==> src/rtl/i2c_pkg.sv <==
// ============================================================================
// i2c_pkg : shared types for the I2C request arbiter            rev 1.0
// ============================================================================
`default_nettype none

package i2c_pkg;

   localparam int I2C_ADDR_W = 7;
   localparam int I2C_DATA_W = 8;

   typedef enum logic [2:0] {
      IDLE   = 3'd0,
      ISSUE  = 3'd1,
      WAIT   = 3'd2,
      GAP    = 3'd3,
      FINISH = 3'd4
   } arb_state_t;

   typedef struct packed {
      logic [I2C_ADDR_W-1:0] addr;
      logic [I2C_DATA_W-1:0] wdata;
      logic                  write;
   } i2c_cmd_t;

endpackage : i2c_pkg

`default_nettype wire

==> src/rtl/rr_pick.sv <==
// ============================================================================
// rr_pick : combinational round-robin selector (first set bit at/after ptr)
// rev 1.0
// ============================================================================
`default_nettype none

module rr_pick #(
   parameter int NUM_REQ = 2,
   parameter int IDX_W   = 1
) (
   input  logic [NUM_REQ-1:0] i_req,
   input  logic [IDX_W-1:0]   i_ptr,
   output logic [NUM_REQ-1:0] o_onehot,
   output logic [IDX_W-1:0]   o_idx,
   output logic               o_valid
);

   logic [2*NUM_REQ-1:0] w_req_dbl;
   logic [NUM_REQ-1:0]   w_rot;
   logic [IDX_W-1:0]     w_off;
   logic                 w_found;
   logic [NUM_REQ-1:0]   w_oh_rot;
   logic [2*NUM_REQ-1:0] w_oh_dbl;
   logic [IDX_W:0]       w_sum;

   // Rotate so bit k of w_rot is requester (ptr + k) mod NUM_REQ.
   assign w_req_dbl = {i_req, i_req} >> i_ptr;
   assign w_rot     = w_req_dbl[NUM_REQ-1:0];

   always_comb begin
      w_found = 1'b0;
      w_off   = '0;
      for (int k = 0; k < NUM_REQ; k++) begin
         if (!w_found && w_rot[k]) begin
            w_found = 1'b1;
            w_off   = IDX_W'(k);
         end
      end
   end

   assign w_oh_rot = w_found ? ({{(NUM_REQ-1){1'b0}}, 1'b1} << w_off) : '0;
   assign w_oh_dbl = {w_oh_rot, w_oh_rot} << i_ptr;
   assign o_onehot = w_oh_dbl[2*NUM_REQ-1:NUM_REQ];

   assign w_sum   = {1'b0, i_ptr} + {1'b0, w_off};
   assign o_idx   = (w_sum >= (IDX_W+1)'(NUM_REQ)) ? IDX_W'(w_sum - (IDX_W+1)'(NUM_REQ))
                                                   : IDX_W'(w_sum);
   assign o_valid = w_found;

endmodule : rr_pick

`default_nettype wire

==> src/rtl/i2c_req_arbiter.sv <==
// ============================================================================
// i2c_req_arbiter : round-robin share of one I2C master core, with retry
// and watchdog                                                   rev 1.0
// ============================================================================
`default_nettype none

module i2c_req_arbiter
   import i2c_pkg::*;
#(
   parameter int NUM_REQ        = 2,
   parameter int MAX_RETRY      = 2,
   parameter int GAP_CYCLES     = 16,
   parameter int TIMEOUT_CYCLES = 4095
) (
   input  logic                          clk,
   input  logic                          rst_n,
   input  logic [NUM_REQ-1:0]            i_req,
   input  logic [NUM_REQ*I2C_ADDR_W-1:0] i_req_addr,
   input  logic [NUM_REQ*I2C_DATA_W-1:0] i_req_wdata,
   input  logic [NUM_REQ-1:0]            i_req_write,
   output logic [NUM_REQ-1:0]            o_gnt,
   output logic [NUM_REQ-1:0]            o_done,
   output logic [NUM_REQ-1:0]            o_err,
   output logic [I2C_DATA_W-1:0]         o_rdata,
   output logic [I2C_ADDR_W-1:0]         o_m_addr,
   output logic [I2C_DATA_W-1:0]         o_m_wdata,
   output logic                          o_m_write,
   output logic                          o_m_dv,
   input  logic                          i_m_ready,
   input  logic                          i_m_data_valid,
   input  logic [I2C_DATA_W-1:0]         i_m_rdata,
   input  logic                          i_m_error
);

   localparam int c_idx_w   = (NUM_REQ > 1) ? $clog2(NUM_REQ) : 1;
   localparam int c_retry_w = $clog2(MAX_RETRY + 1);
   localparam int c_gap_w   = $clog2(GAP_CYCLES + 1);
   localparam int c_tmo_w   = $clog2(TIMEOUT_CYCLES + 1);

   localparam logic [c_retry_w-1:0] c_max_retry = c_retry_w'(MAX_RETRY);
   localparam logic [c_gap_w-1:0]   c_gap_max   = c_gap_w'(GAP_CYCLES);
   localparam logic [c_tmo_w-1:0]   c_tmo_max   = c_tmo_w'(TIMEOUT_CYCLES);
   localparam logic [c_idx_w-1:0]   c_last_idx  = c_idx_w'(NUM_REQ - 1);

   arb_state_t                r_state;
   i2c_cmd_t                  r_cmd;
   logic [NUM_REQ-1:0]        r_gnt;
   logic [NUM_REQ-1:0]        r_done;
   logic [NUM_REQ-1:0]        r_err;
   logic [c_idx_w-1:0]        r_idx;
   logic [c_idx_w-1:0]        r_ptr;
   logic [c_retry_w-1:0]      r_retry;
   logic [c_gap_w-1:0]        r_gap;
   logic [c_tmo_w-1:0]        r_tmo;
   logic [I2C_DATA_W-1:0]     r_rdata;

   i2c_cmd_t [NUM_REQ-1:0]    w_cmds;
   logic [NUM_REQ-1:0]        w_pick_oh;
   logic [c_idx_w-1:0]        w_pick_idx;
   logic                      w_pick_vld;
   logic [c_gap_w-1:0]        w_gap_nxt;
   logic [c_tmo_w-1:0]        w_tmo_nxt;
   logic [c_idx_w-1:0]        w_ptr_nxt;

   generate
      for (genvar g = 0; g < NUM_REQ; g++) begin : g_unpack
         assign w_cmds[g].addr  = i_req_addr[g*I2C_ADDR_W +: I2C_ADDR_W];
         assign w_cmds[g].wdata = i_req_wdata[g*I2C_DATA_W +: I2C_DATA_W];
         assign w_cmds[g].write = i_req_write[g];
      end
   endgenerate

   rr_pick #(
      .NUM_REQ (NUM_REQ),
      .IDX_W   (c_idx_w)
   ) u_rr_pick (
      .i_req    (i_req),
      .i_ptr    (r_ptr),
      .o_onehot (w_pick_oh),
      .o_idx    (w_pick_idx),
      .o_valid  (w_pick_vld)
   );

   // Counters saturate at their terminal value instead of wrapping.
   assign w_gap_nxt = (r_gap == c_gap_max) ? r_gap : r_gap + 1'b1;
   assign w_tmo_nxt = (r_tmo == c_tmo_max) ? r_tmo : r_tmo + 1'b1;
   assign w_ptr_nxt = (r_idx == c_last_idx) ? '0 : r_idx + 1'b1;

   always_ff @(posedge clk or negedge rst_n) begin
      if (!rst_n) begin
         r_state <= IDLE;
         r_cmd   <= '0;
         r_gnt   <= '0;
         r_done  <= '0;
         r_err   <= '0;
         r_idx   <= '0;
         r_ptr   <= '0;
         r_retry <= '0;
         r_gap   <= '0;
         r_tmo   <= '0;
         r_rdata <= '0;
      end else begin
         r_done <= '0;
         r_err  <= '0;
         case (r_state)
            IDLE: begin
               if (w_pick_vld) begin
                  r_cmd   <= w_cmds[w_pick_idx];
                  r_gnt   <= w_pick_oh;
                  r_idx   <= w_pick_idx;
                  r_retry <= '0;
                  r_state <= ISSUE;
               end
            end
            ISSUE: begin
               if (i_m_ready) begin
                  r_tmo   <= '0;
                  r_state <= WAIT;
               end
            end
            WAIT: begin
               // Error has priority over a simultaneous completion.
               if (i_m_error) begin
                  if (r_retry < c_max_retry) begin
                     r_retry <= r_retry + 1'b1;
                     r_gap   <= '0;
                     r_state <= GAP;
                  end else begin
                     r_err   <= r_gnt;
                     r_state <= FINISH;
                  end
               end else if (r_cmd.write && i_m_ready) begin
                  r_done  <= r_gnt;
                  r_state <= FINISH;
               end else if (!r_cmd.write && i_m_data_valid) begin
                  r_rdata <= i_m_rdata;
                  r_done  <= r_gnt;
                  r_state <= FINISH;
               end else if (w_tmo_nxt == c_tmo_max) begin
                  r_err   <= r_gnt;
                  r_state <= FINISH;
               end else begin
                  r_tmo <= w_tmo_nxt;
               end
            end
            GAP: begin
               if (w_gap_nxt == c_gap_max) begin
                  r_state <= ISSUE;
               end else begin
                  r_gap <= w_gap_nxt;
               end
            end
            FINISH: begin
               r_gnt   <= '0;
               r_ptr   <= w_ptr_nxt;
               r_state <= IDLE;
            end
            default: begin
               r_state <= IDLE;
            end
         endcase
      end
   end

   // dv is qualified by ready combinationally so it can never fire while the core is busy.
   assign o_m_dv    = (r_state == ISSUE) && i_m_ready;
   assign o_m_addr  = r_cmd.addr;
   assign o_m_wdata = r_cmd.wdata;
   assign o_m_write = r_cmd.write;
   assign o_gnt     = r_gnt;
   assign o_done    = r_done;
   assign o_err     = r_err;
   assign o_rdata   = r_rdata;

endmodule : i2c_req_arbiter

`default_nettype wire

==> config.mk <==
export PLATFORM = ihp-sg13g2
export DESIGN_NAME = i2c_req_arbiter
export DESIGN_NICKNAME = d
export VERILOG_FILES = /design/src/rtl/i2c_pkg.sv /design/src/rtl/rr_pick.sv /design/src/rtl/i2c_req_arbiter.sv
export SDC_FILE = /design/constraint.sdc
export NUM_CORES = 1
export LEC_CHECK = 0
export ABC_AREA = 0
export BUFFER_PORTS_ARGS = -buffer_cell sg13g2_buf_2
export CAP_MARGIN = 5
export CORE_ASPECT_RATIO = 2
export CORE_MARGIN = 20
export CORE_UTILIZATION = 58
export CTS_BUF_LIST = sg13g2_buf_16
export DETAILED_ROUTE_END_ITERATION = 8
export GPL_TIMING_DRIVEN = 1
export PLACE_DENSITY = 0.88
export SYNTH_ARGS = -nofsm -noshare
export SYNTH_HDL_FRONTEND = slang
export SYNTH_SLANG_ARGS = --single-unit
==> constraint.sdc <==
create_clock -name clk -period 3.9 [get_ports clk]
set_clock_uncertainty 0.15 [all_clocks]
set_input_delay 0 -clock clk [delete_from_list [all_inputs] [get_ports clk]]
set_output_delay 0 -clock clk [all_outputs]
set_load 0.02 [all_outputs]
# Word-level counts from Yosys, hierarchy flattened
# Cells that the tools add are included.
# op_classes
add_sub_neg	6
magnitude_cmp	3
eq_ne	19
shift	3
n_mux	45
bitwise_logic	2
reduce_logical	18
# op_table
cell	n
12-bit two-way mux	6
16-bit two-way mux	2
2-bit two-way mux	15
12-bit equality test, second input constant	2
3-bit two-way mux	8
12-bit case mux with 2 select lines	1
5-bit two-way mux	4
2-bit != test, second input constant	9
4-bit AND reduction	4
12-bit by 1-bit adder with 12-bit output, second input constant	1
3-bit case mux with 4 select lines	1
5-bit equality test, second input constant	2
5-bit case mux with 2 select lines	1
2-bit case mux with 2 select lines	2
2-bit nonzero test	4
3-bit by 2-bit equality test with 1-bit output, second input constant	2
6-bit AND reduction	1
5-bit by 1-bit adder with 5-bit output, second input constant	1
1-bit two-way mux	5
5-bit != test, second input constant	1
1-bit logical AND	4
2-bit AND reduction	2
4-bit by 1-bit << shifter with 4-bit output	1
4-bit by 1-bit >> shifter with 2-bit output	1
other kinds (14)	16
# totals
reg_bits	54
inputBits	47
wordCells	109

# Longest topological paths before layout
# Gate-level depths: netlist of run 1.
# logic_depth
ltp_word	10
mapped_depth	8
ltp_nobuf	5

# Hierarchy
# A second synthesis of run 1 with hierarchy kept.
# unflattened
cells_unflattened	317
hier_area_um2	5120.0
# modules_own_cells
module	n_inst	cells_per_inst	area_per_inst_um2	seq_area_each_um2
i2c_req_arbiter	1	309	5045.6	2645.4
rr_pick	1	8	74.4	0.0

# Worst setup path after synthesis of run 1
# Ideal clock, no wire load.
# synth_path
path_kind	register -> register
startpoint	register r_cmd, in the netlist o_m_write
endpoint	register r_tmo[0]
arrival_time_ps	1080
path_slack_ps	2548
stages_incl_launch_ff	7
path_buffers	2
period_less_slack_ps	1352
path_cell_list	dfrbpq_1 mux2_1 or4_1 o21ai_1 buf_4 buf_8 mux2_1
# synth_between
elab_chain_cells	4
elab_cells_between_ends	6
cone_classes	eq/ne: 2; reduce/logical: 4
# synth_rtl
item	line_no	source
start: declaration	i2c_req_arbiter.sv:46	i2c_cmd_t r_cmd;
start signal: assignment	i2c_req_arbiter.sv:108	r_cmd <= w_cmds[w_pick_idx];
1-bit zero test	i2c_req_arbiter.sv:135	end else if (!r_cmd.write && i_m_data_valid) begin
1-bit logical AND	i2c_req_arbiter.sv:135	
2-bit != test (no source line)	-	
6-bit AND reduction (no source line) *	-	
end signal: assignment	i2c_req_arbiter.sv:143	r_tmo <= w_tmo_nxt;
end: declaration	i2c_req_arbiter.sv:54	logic [c_tmo_w-1:0] r_tmo;
# Mark *: on every way between the ends. The rest lies on a longest branch, timed or not.
# A chain may end at the register's enable or synchronous reset.

# Final worst setup path of run 1
# layout_path
startpoint	input port i_req[1]
endpoint	register r_cmd, in the netlist o_m_wdata[5]
# layout_between
elab_chain_cells	10
elab_cells_between_ends	13
cone_classes	add/sub: 2; order compare: 1; shift: 1; mux: 6; reduce/logical: 3
# layout_rtl
item	line_no	source
start: declaration	i2c_req_arbiter.sv:17	input logic [NUM_REQ-1:0] i_req,
4-bit by 1-bit >> shifter with 2-bit output *	rr_pick.sv:27	assign w_req_dbl = {i_req, i_req} >> i_ptr;
1-bit two-way mux	rr_pick.sv:34	if (!w_found && w_rot[k]) begin
1-bit zero test	rr_pick.sv:34	
1-bit logical AND	rr_pick.sv:34	
1-bit two-way mux	rr_pick.sv:34	
1-bit by 1-bit adder with 2-bit output	rr_pick.sv:45	assign w_sum = {1'b0, i_ptr} + {1'b0, w_off};
2-bit greater-or-equal comparator or 1-bit subtractor (tied branches)	rr_pick.sv:46	assign o_idx = (w_sum >= (IDX_W+1)'(NUM_REQ)) ? IDX_W'(w_sum - (IDX_W+1)'(NUM_REQ))
1-bit two-way mux	rr_pick.sv:46	
16-bit two-way mux (not written as such) (2 in series)	i2c_req_arbiter.sv:108	
# Mark *: on every way between the ends. The rest lies on a longest branch, timed or not. The select of a mux whose other input is x is not followed.

==> reports/metrics.yaml, run 1 <==
outcome: "finished clean"
cts-resized-gates: 0
critPathTopFamily: "buffers and inverters"
critPathSlowestCell: "dlygate4sd3_1"
power.internal_mw: 1.70
criticalPathCategory: "input port to register"
syn_inst: 272
swShare_pct: 27.3
nets: 457
dieArea_mm2: 0.0181
synth_area_leaders: "dfrbpq_1, mux2_1, o21ai_1"
hold_violations: 0
crit_start: "i_req[1]"
timing.rr.start: "r_state[0]$_DFFE_PN0P_"
min_period_over_period_pct: 49.8
r2r_end: "r_tmo[10]$_DFFE_PN0P_"
cts_num_sinks: 54
rows: 34
ys_seq_area_share_pct: 52.7
place_area_mm2: 0.00570
pwr_density_cell_mw_per_mm2: 342
seq_power_share_pct: 48.4
drc: 0
antenna_found_initial: 0
synth_area_mm2: 0.00502
p_sw_mw: 0.640
crit_fanout: 8
avgSynthCellArea_um2: 18.4
dp_hpwl_mm: 7.92
cp_cell_sequence: "dlygate4sd3_1 -> buf_2 -> buf_1 -> nand2b_1 -> a21oi_2 -> buf_1 -> mux2_1 -> dlygate4sd3_1 -> mux2_1"
required_ns: 3.79
cp-start-kind: "input port"
irDropWorstVdd_uv: 2170
drt_first_pass_iters: 4
post-synth-top-count-cell: "dfrbpq_1"
synth.distinct_cells: 27
mappedNetlistNets: 319
design_area_mm2: 0.00684
worst_pin_slew_ns: 0.319
core_mm2: 0.00839
max_cap_violations: 0
max_freq_mhz: 515
vias: 2776
grt_usage_pct: 10.1
p_leak_nw: 167
area_growth_pct: 36.4
maxSlewHeadroom_pct: 87.3
start_util_pct: 59.8
cp_num_buf_inv: 5
die_x_um: 106
totalWireLength_mm: 12.7
cts_inserted_buffers: 9
arrival_ns: 1.84
drv_fanout: 0
hold_path.class: "input port to register"
io_pins: 78
synth_ff_type: "dfrbpq_1"
cts_max_level: 3
cp-end-kind: "register"
rsz0062_at_grt: "no"
ant_nets: 0
nWellTaps: 0
path_clk_slew_ns: 0.03
seqCellArea_mm2: 0.00265
endpoint: "o_m_wdata[5]$_DFFE_PN0P_"
combPwrFrac_pct: 30.6
synth_top_area_share_pct: 52.7
r2r_setup_slack_ns: 2.21
n_fill_cell: 276
grt_pass1_vias: 2624
reg2reg_depth: 6
slew_violations: 0
power_frac_clock_pct: 21.0
wl_per_cell_um: 31.1
insertion_delay_ns: 0.16
cts_tree: "done"
setup_viol: 0
path_depth: 9
port_buffers: 77
cts_root_buf: "buf_16"
synth_common_cells: "dfrbpq_1, mux2_1, o21ai_1, inv_1, nand2_1"
grt_max_degree: 9
layout-drive-gt1-share_pct: 21.7
dieHeight_um: 172
drt_iter0_drc: 247
diodes: 0
grt_pass1_wl_mm: 19.0
ys_warn_count: 1
min_period_ns: 1.94
via_per_inst: 6.77
tns_ns: 0
synth_seq_cells: 54
place_congestion: 0.550
multi_input_area_mm2: 0.00212
yosys.area.top_type: "dfrbpq_1"
critical_path.max_stage_delay_ns: 0.40
clock_path_buffers: 2
overflow: 0
power by group through the flow:
stage / Sequential, mW / Clock [mW] / Combinational, mW
finish: 1.13 / 0.492 / 0.717
CTS: 1.12 / 0.489 / 0.689
detailed placement: 1.12 / 0 / 0.631
global placement: 1.12 / 0 / 0.612
global route: 1.15 / 0.511 / 0.772
floorplan: 1.18 / 0 / 0.365
per-stage QoR:
stage | worst slack [ns] | power, mW | std cells | hold slack [ns] | utilization, %
floorplan | 2.55 | 1.54 | 272 | -0.0530 | -
finish | 1.96 | 2.34 | 410 | 0.0404 | 81.6
global route | 1.89 | 2.43 | 410 | 0.0503 | 81.6
CTS | 2.09 | 2.30 | 410 | 0.0225 | 81.6
global placement | 2.36 | 1.73 | 355 | 0.0421 | 68.0
detailed placement | 2.30 | 1.75 | 355 | 0.0427 | 68.0
worst register-to-register path, stage by stage, from the launching register on:
cell	delay (ns)
dfrbpq_1	0.25
nor2b_1	0.23
nand3_1	0.24
o21ai_1	0.22
buf_1	0.21
nand4_1	0.14
a22oi_1	0.12
registers in the layout (all words and copies together) (netlist names), 3 cells and up:
signal	flops
r_state	3
o_m_wdata	8
o_rdata	8
r_tmo	12
o_m_addr	7
r_gap	5
final cells by class:
class	count	area share (%)
Multi-Input combinational cell	186	31.0
Sequential cell	54	38.7
Clock inverter	2	0.159
Timing Repair Buffer	139	22.6
Clock buffer	9	5.97
Inverter	20	1.59
how the worst min path moves through the flow:
stage	from	end	slack (ns)	depth (start not counted)
after floorplan	rst_n	o_done[0]$_DFF_PN0_	-0.05	0
after global placement	i_m_rdata[6]	o_rdata[6]$_DFFE_PN0P_	0.04	2
after detailed placement	i_m_rdata[4]	o_rdata[4]$_DFFE_PN0P_	0.04	2
after CTS	i_req[0]	r_idx$_DFFE_PN0P_	0.02	3
after global routing	i_req[0]	r_idx$_DFFE_PN0P_	0.05	3
final	i_req[0]	r_idx$_DFFE_PN0P_	0.04	3
cell families after synthesis:
| group | synth area share [%] |
|---|---|
| flip-flops | 52.7 |
| AO/OA/AOI/OAI | 11.2 |
| buffers and inverters | 4.99 |
| AND/OR/NAND/NOR | 15.9 |
| multiplexers | 15.2 |
timing repair:
action / in CTS / in global routing
setup buffers: 0 / 0
hold buffers: 44 / 0
hold endpoints to repair: 34 / 0
endpoints found under the setup margin: 0 / 0
per-layer routing:
layer	track usage, %	part of all wire (%)	wire length, µm
Metal5	0	0	0
Metal4	1.50	11	1390
Metal2	30.7	57	7300
Metal3	11.0	32	4060
cells in the final DEF (no fill, tap or decap):
cell,Yosys,routed
a21o_1,5,5
a21oi_1,14,14
a21oi_2,1,1
a221oi_1,2,2
a22oi_1,10,10
and2_1,6,6
and3_1,1,1
buf_1,4,18
buf_16,0,9
buf_2,4,77
dfrbpq_1,54,54
dlygate4sd3_1,0,44
inv_1,20,22
mux2_1,42,42
nand2_1,18,18
nand2b_1,6,6
nand3_1,13,13
nand4_1,3,3
nor2_1,13,13
nor2b_1,5,5
nor3_1,9,9
nor3_2,2,2
nor4_1,3,3
o21ai_1,24,24
or2_1,3,3
or3_1,3,3
or4_1,3,3
Power figures use the tool's default switching activity.
==> run 2: changes to the inputs <==
Settings changed: CORE_UTILIZATION 58 to 54, PLACE_DENSITY 0.88 to 0.82.
Clock period 3.9 ns to 2 ns, I/O delays scaled along.
==> run 2 against run 1 <==
Largest power group unchanged. Clock-buffer cell count did not move. First-iteration DRC count fell by 18%. Setup slack worse by 1.7 ns. Routed wire length fell by 5.1%. Cell area down 0.27%.
==> reports/metrics.yaml, run 2 (synthesized netlist as in run 1, its figures left out) <==
outcome: "finished clean"
die_x_um: 108  # +2.3%
dp_hpwl_mm: 7.99  # +0.95%
rsz0062_at_grt: "no"
design_area_mm2: 0.00682  # -0.27%
grt_max_degree: 9  # unchanged
cts-resized-gates: 0  # unchanged
r2r_setup_slack_ns: 0.34  # -1.87 ns
place_area_mm2: 0.00572  # +0.25%
irDropWorstVdd_uv: 9430  # +340%
criticalPathCategory: "input port to register"
multi_input_area_mm2: 0.00212  # unchanged
slew_violations: 0  # unchanged
layout-drive-gt1-share_pct: 21.7  # unchanged
cp-start-kind: "input port"
n_fill_cell: 347  # +26%
timing.rr.start: "r_state[0]$_DFFE_PN0P_"
cts_tree: "done"
antenna_found_initial: 0  # unchanged
hold_path.class: "input port to register"
arrival_ns: 1.66  # -0.18 ns
worst_pin_slew_ns: 0.369  # +0.0499 ns
hold_depth: 3  # unchanged
layout_common_cells: "buf_2, dfrbpq_1, mux2_1, dlygate4sd3_1, o21ai_1"
setup_viol: 0  # unchanged
max_cap_violations: 0  # unchanged
r2r_end: "r_tmo[5]$_DFFE_PN0P_"
cts_inserted_buffers: 9  # unchanged
start_util_pct: 56.0  # -3.8 points
ant_nets: 0  # unchanged
min_period_over_period_pct: 88.1
totalWireLength_mm: 12.1  # -5.1%
p_total_mw: 4.53  # +93%
crit_fanout: 8  # unchanged
cts_root_buf: "buf_16"
grt_pass1_wl_mm: 18.0  # -5.3%
overflow: 0  # unchanged
pwr_density_cell_mw_per_mm2: 664  # +94%
drt_first_pass_iters: 4  # unchanged
vias: 2649  # -4.6%
grt_pass1_vias: 2397  # -8.7%
p_leak_nw: 196  # +17%
maxSlewHeadroom_pct: 85.3  # -2.0 points
largest_register_ffs: 12  # unchanged
path_clk_slew_ns: 0.02  # about the same
final_cells: 410  # unchanged
grt_usage_pct: 8.75  # -1.3 points
cp-end-kind: "register"
hold_violations: 0  # unchanged
core_mm2: 0.00895  # +6.7%
required_ns: 1.89  # -1.90 ns
nWellTaps: 0  # unchanged
nets: 457  # unchanged
drv_fanout: 0  # unchanged
cts_max_level: 3  # unchanged
rows: 35  # +2.9%
area_growth_pct: 36.0
dieHeight_um: 176  # +2.8%
diodes: 0  # unchanged
dieArea_mm2: 0.0191  # +5.1%
reg2reg_depth: 7  # +1
insertion_delay_ns: 0.16  # about the same
max_freq_mhz: 568
drc: 0  # unchanged
port_buffers: 77  # unchanged
final_core_util_pct: 76.2  # -5.3 points
timing.hold.ws_ns: 0.0256  # -0.0148 ns
seqCellArea_mm2: 0.00265  # unchanged
fin_ws_ns: 0.238  # -1.72 ns
dp.cells: 357  # +0.56%
hold_path_end: "o_m_write$_DFFE_PN0P_"
pre_cts_ws_ns: 0.395  # -1.90 ns
tns_ns: 0  # unchanged
cts_num_sinks: 54  # unchanged
via_per_inst: 6.46  # -4.6%
place_congestion: 0.554  # +0.73%
drt_iter0_drc: 203  # -18%
final_common_cell: "buf_2"
min_period_ns: 1.76
worstHoldStart: "i_req_write[0]"
clock_path_buffers: 2  # unchanged
wl_per_cell_um: 29.5  # -5.1%
io_pins: 78  # unchanged
top_register: "r_tmo"
run 2: cell type report:
cell class,instances,area share (%)
flip-flops and latches,54,38.8
clock buffers,9,5.98
inverters,20,1.60
clock inverters,2,0.160
multi-input cells,186,31.1
repair buffers,139,22.4
run 2: per-layer routing:
metal,vias up,routed length (µm),GRT usage (%),part of all wire (%)
Metal1,1285,-,-,-
Metal2,1222,7160,27.9,59
Metal3,142,4000,9.62,33
Metal4,0,937,0.282,7.7
Metal5,-,0,0,0
run 2: how the worst max path moves through the flow:
stage                                    to              startpoint  cells past startpoint
floorplan              r_tmo[0]$_DFFE_PN0P_   o_m_write$_DFFE_PN0P_                      6
global placement       r_tmo[5]$_DFFE_PN0P_   o_m_write$_DFFE_PN0P_                      7
detailed placement     r_tmo[5]$_DFFE_PN0P_  r_state[0]$_DFFE_PN0P_                      7
CTS                 o_m_addr[4]$_DFFE_PN0P_                i_req[0]                      8
global route        o_m_addr[3]$_DFFE_PN0P_                i_req[0]                      8
finish              o_m_addr[3]$_DFFE_PN0P_                i_req[0]                      8
run 2: critical path: stages:
cell and delay [ns]:
dlygate4sd3_1 0.36, buf_2 0.13, nand2b_1 0.09, a21oi_2 0.09, buf_1 0.23, mux2_1 0.23
dlygate4sd3_1 0.40, mux2_1 0.12
run 2: what timing repair did:
item / CTS / global route
setup buffers: 0 / 0
hold buffers: 42 / 0
hold endpoints to repair: 34 / 0
run 2: power breakdown:
group	internal [mW]	switching, mW
sequential	2.01	0.196
clock	0.656	0.295
combinational	0.656	0.720
total	3.32	1.21
==> run 3: changes to the inputs <==
Settings changed: SYNTH_HIERARCHICAL from default to 1.
==> run 3 against run 2 <==
Sequential power is 4% lower. Non-clock buffer count grew 11. Fmax is 6.0% higher. Largest power group unchanged.
==> reports/metrics.yaml, run 3 <==
fin_ws_ns: 0.337  # +0.0990 ns
path_clk_slew_ns: 0.02  # about the same
grt_usage_pct: 9.31  # +0.56 points
metal3WireLength_mm: 4.31  # +7.6%
dieArea_mm2: 0.0193  # +1.4%
cts_inserted_buffers: 9  # unchanged
hold_violations: 0  # unchanged
port_buffers: 77  # unchanged
die_x_um: 109  # +0.65%
synth_area_mm2: 0.00512  # +2.1%
timing.rr.start: "r_tmo[2]$_DFFE_PN0P_"
vias: 2990  # +13%
pwr_density_cell_mw_per_mm2: 615  # -7.3%
criticalPathCategory: "input port to register"
layout_common_cells: "buf_2, dfrbpq_1, dlygate4sd3_1"
dp.cells: 405  # +13%
metal4_length_mm: 1.21  # +29%
drt_iter0_drc: 193  # -4.9%
min_period_ns: 1.66  # -0.0990 ns
antenna_found_initial: 0  # unchanged
cp-end-kind: "register"
slew_violations: 0  # unchanged
mappedNetlistNets: 364  # +14%
max_freq_mhz: 601  # +6.0%
drv_fanout: 0  # unchanged
synth_common_cells: "dfrbpq_1, o21ai_1, a21oi_1, nand2_1, nor2_1"
timing.hold.ws_ns: 0.0354  # +0.00978 ns
synth_seq_cells: 54  # unchanged
diodes: 0  # unchanged
totalWireLength_mm: 12.7  # +4.6%
drc: 0  # unchanged
synth.distinct_cells: 28  # +3.7%
n_fill_cell: 349  # +0.58%
synth_top_area_share_pct: 51.7  # -1.1 points
crit_path_frequent_cell: "dlygate4sd3_1"
largest_register_ffs: 12  # unchanged
pre_cts_ws_ns: 0.408  # +0.0127 ns
cp-start-kind: "input port"
required_ns: 1.88  # about the same
maxSlewHeadroom_pct: 82.7  # -2.6 points
insertion_delay_ns: 0.16  # about the same
p_leak_nw: 190  # -3.2%
place_area_mm2: 0.00589  # +3.0%
min_period_over_period_pct: 83.1  # -4.9 points
final_cells: 461  # +12%
tns_ns: 0  # unchanged
io_pins: 78  # unchanged
grt_pass1_wl_mm: 19.6  # +8.9%
post-synth-top-count-cell: "dfrbpq_1"
area_growth_pct: 37.6
grt_pass1_vias: 2823  # +18%
crit_start: "i_req[0]"
synth_ff_type: "dfrbpq_1"
irDropWorstVdd_uv: 7280  # -23%
crit_fanout: 8  # unchanged
nets: 508  # +11%
wl_per_cell_um: 27.5  # -7.0%
place_congestion: 0.589  # +6.3%
avgSynthCellArea_um2: 16.2  # -12%
via_per_inst: 6.49  # +0.39%
critPathSlowestCell: "dlygate4sd3_1"
setup_viol: 0  # unchanged
cts_num_sinks: 54  # unchanged
overflow: 0  # unchanged
rows: 35  # unchanged
cts_max_level: 3  # unchanged
endpoint: "o_m_write$_DFFE_PN0P_"
design_area_mm2: 0.00704  # +3.2%
clock_path_buffers: 2  # unchanged
dp_hpwl_mm: 8.50  # +6.3%
top_register: "r_tmo"
multi_input_area_mm2: 0.00224  # +5.8%
cts_setup_buffers: 0  # unchanged
reg2reg_depth: 6  # -1
rsz0062_at_grt: "no"
grt_max_degree: 9  # unchanged
r2r_end: "r_tmo[9]$_DFFE_PN0P_"
syn_inst: 317  # +17%
drt_first_pass_iters: 4  # unchanged
final_common_cell: "buf_2"
nWellTaps: 0  # unchanged
outcome: "finished clean"
r2r_setup_slack_ns: 0.38  # +0.04 ns
cts_tree: "done"
ys_warn_count: 4  # +3
cts_root_buf: "buf_16"
dieHeight_um: 178  # +0.79%
yosys.area.top_type: "dfrbpq_1"
synth_area_leaders: "dfrbpq_1, o21ai_1, a21oi_1"
max_cap_violations: 0  # unchanged
layout-drive-gt1-share_pct: 19.1  # -2.6 points
core_mm2: 0.00908  # +1.4%
worst_pin_slew_ns: 0.433  # +0.0645 ns
ant_nets: 0  # unchanged
ys_seq_area_share_pct: 51.7  # -1.1 points
seqCellArea_mm2: 0.00265  # unchanged
wl_metal2_mm: 7.13  # -0.42%
cp_cell_sequence: "dlygate4sd3_1 -> buf_2 -> nand2b_1 -> a21o_1 -> buf_1 -> nor2b_1 -> a21oi_1 -> dlygate4sd3_1 -> o21ai_1"
start_util_pct: 56.4  # +0.36 points
arrival_ns: 1.54  # -0.12 ns
hold_path.class: "input port to register"
critical_path.max_stage_delay_ns: 0.41  # about the same
## run 3: cell types whose count changed after synthesis, moves of 7 or more
cell	previous run	this run
mux2_1	42	11
nand2_1	18	25
o21ai_1	24	43
a221oi_1	2	10
nor2_1	13	21
buf_1	4	15
nor2b_1	5	20
a21oi_1	14	31
## run 3: power by group
group	total, mW	internal (mW)	switching, mW
clock network	0.958	0.657	0.301
logic	1.26	0.537	0.720
registers	2.12	1.95	0.166
## run 3: worst max-delay path, delay by kind of cell
| family | cells | cell delay [ns] |
|---|---|---|
| buf+inv | 4 | 1.02 |
| compound gates | 3 | 0.35 |
| simple gates | 2 | 0.17 |
## run 3: stage by stage
step           util [%]  total power, mW
5_1_grt            77.6             4.51
4_1_cts            77.6             4.28
3_5_place_dp       64.9             3.20
2_1_floorplan         -             2.78
6_report           77.6             4.33
3_3_place_gp       64.9             3.16
## run 3: layout make-up
class	count	share of cell area (%)
Timing Repair Buffer	150	23.2
Clock buffer	9	5.80
Clock inverter	2	0.155
Sequential cell	54	37.6
Inverter	18	1.39
Multi-Input combinational cell	228	31.9
## run 3: worst min-delay path by stage
stage	from	to	slack (ns)	cells after the start
3_5_place_dp	i_m_ready	r_state[0]$_DFFE_PN0P_	0.03	2
6_report	i_req[1]	o_gnt[1]$_DFFE_PN0P_	0.04	4
2_1_floorplan	i_m_error	r_state[2]$_DFFE_PN0P_	-0.07	1
3_3_place_gp	i_m_ready	r_state[0]$_DFFE_PN0P_	0.03	2
5_1_grt	i_req[1]	o_gnt[1]$_DFFE_PN0P_	0.04	4
4_1_cts	i_req[1]	o_gnt[1]$_DFFE_PN0P_	0.03	4
## run 3: cell families (layout without fill, tap and decap cells)
group / Yosys count / in the layout / synth area share [%]
compound gates: 96 / 96 / 18.7
buf+inv: 35 / 179 / 4.50
flops: 54 / 54 / 51.7
mux: 11 / 11 / 3.90
simple gates: 121 / 121 / 21.2
## run 3: repair_timing
action / 4_1_cts / 5_1_grt
endpoints found under the hold margin: 35 / 0
hold buffers: 45 / 0
gates resized for setup: 0 / 0
## run 3: layer usage
| metal | track usage (%) | vias up | part of all wire, % |
|---|---|---|---|
| Metal5 | 0 | - | 0 |
| Metal4 | 0.842 | 0 | 9.6 |
| Metal3 | 10.8 | 183 | 34 |
| Metal2 | 28.4 | 1355 | 56 |
| Metal1 | - | 1452 | - |
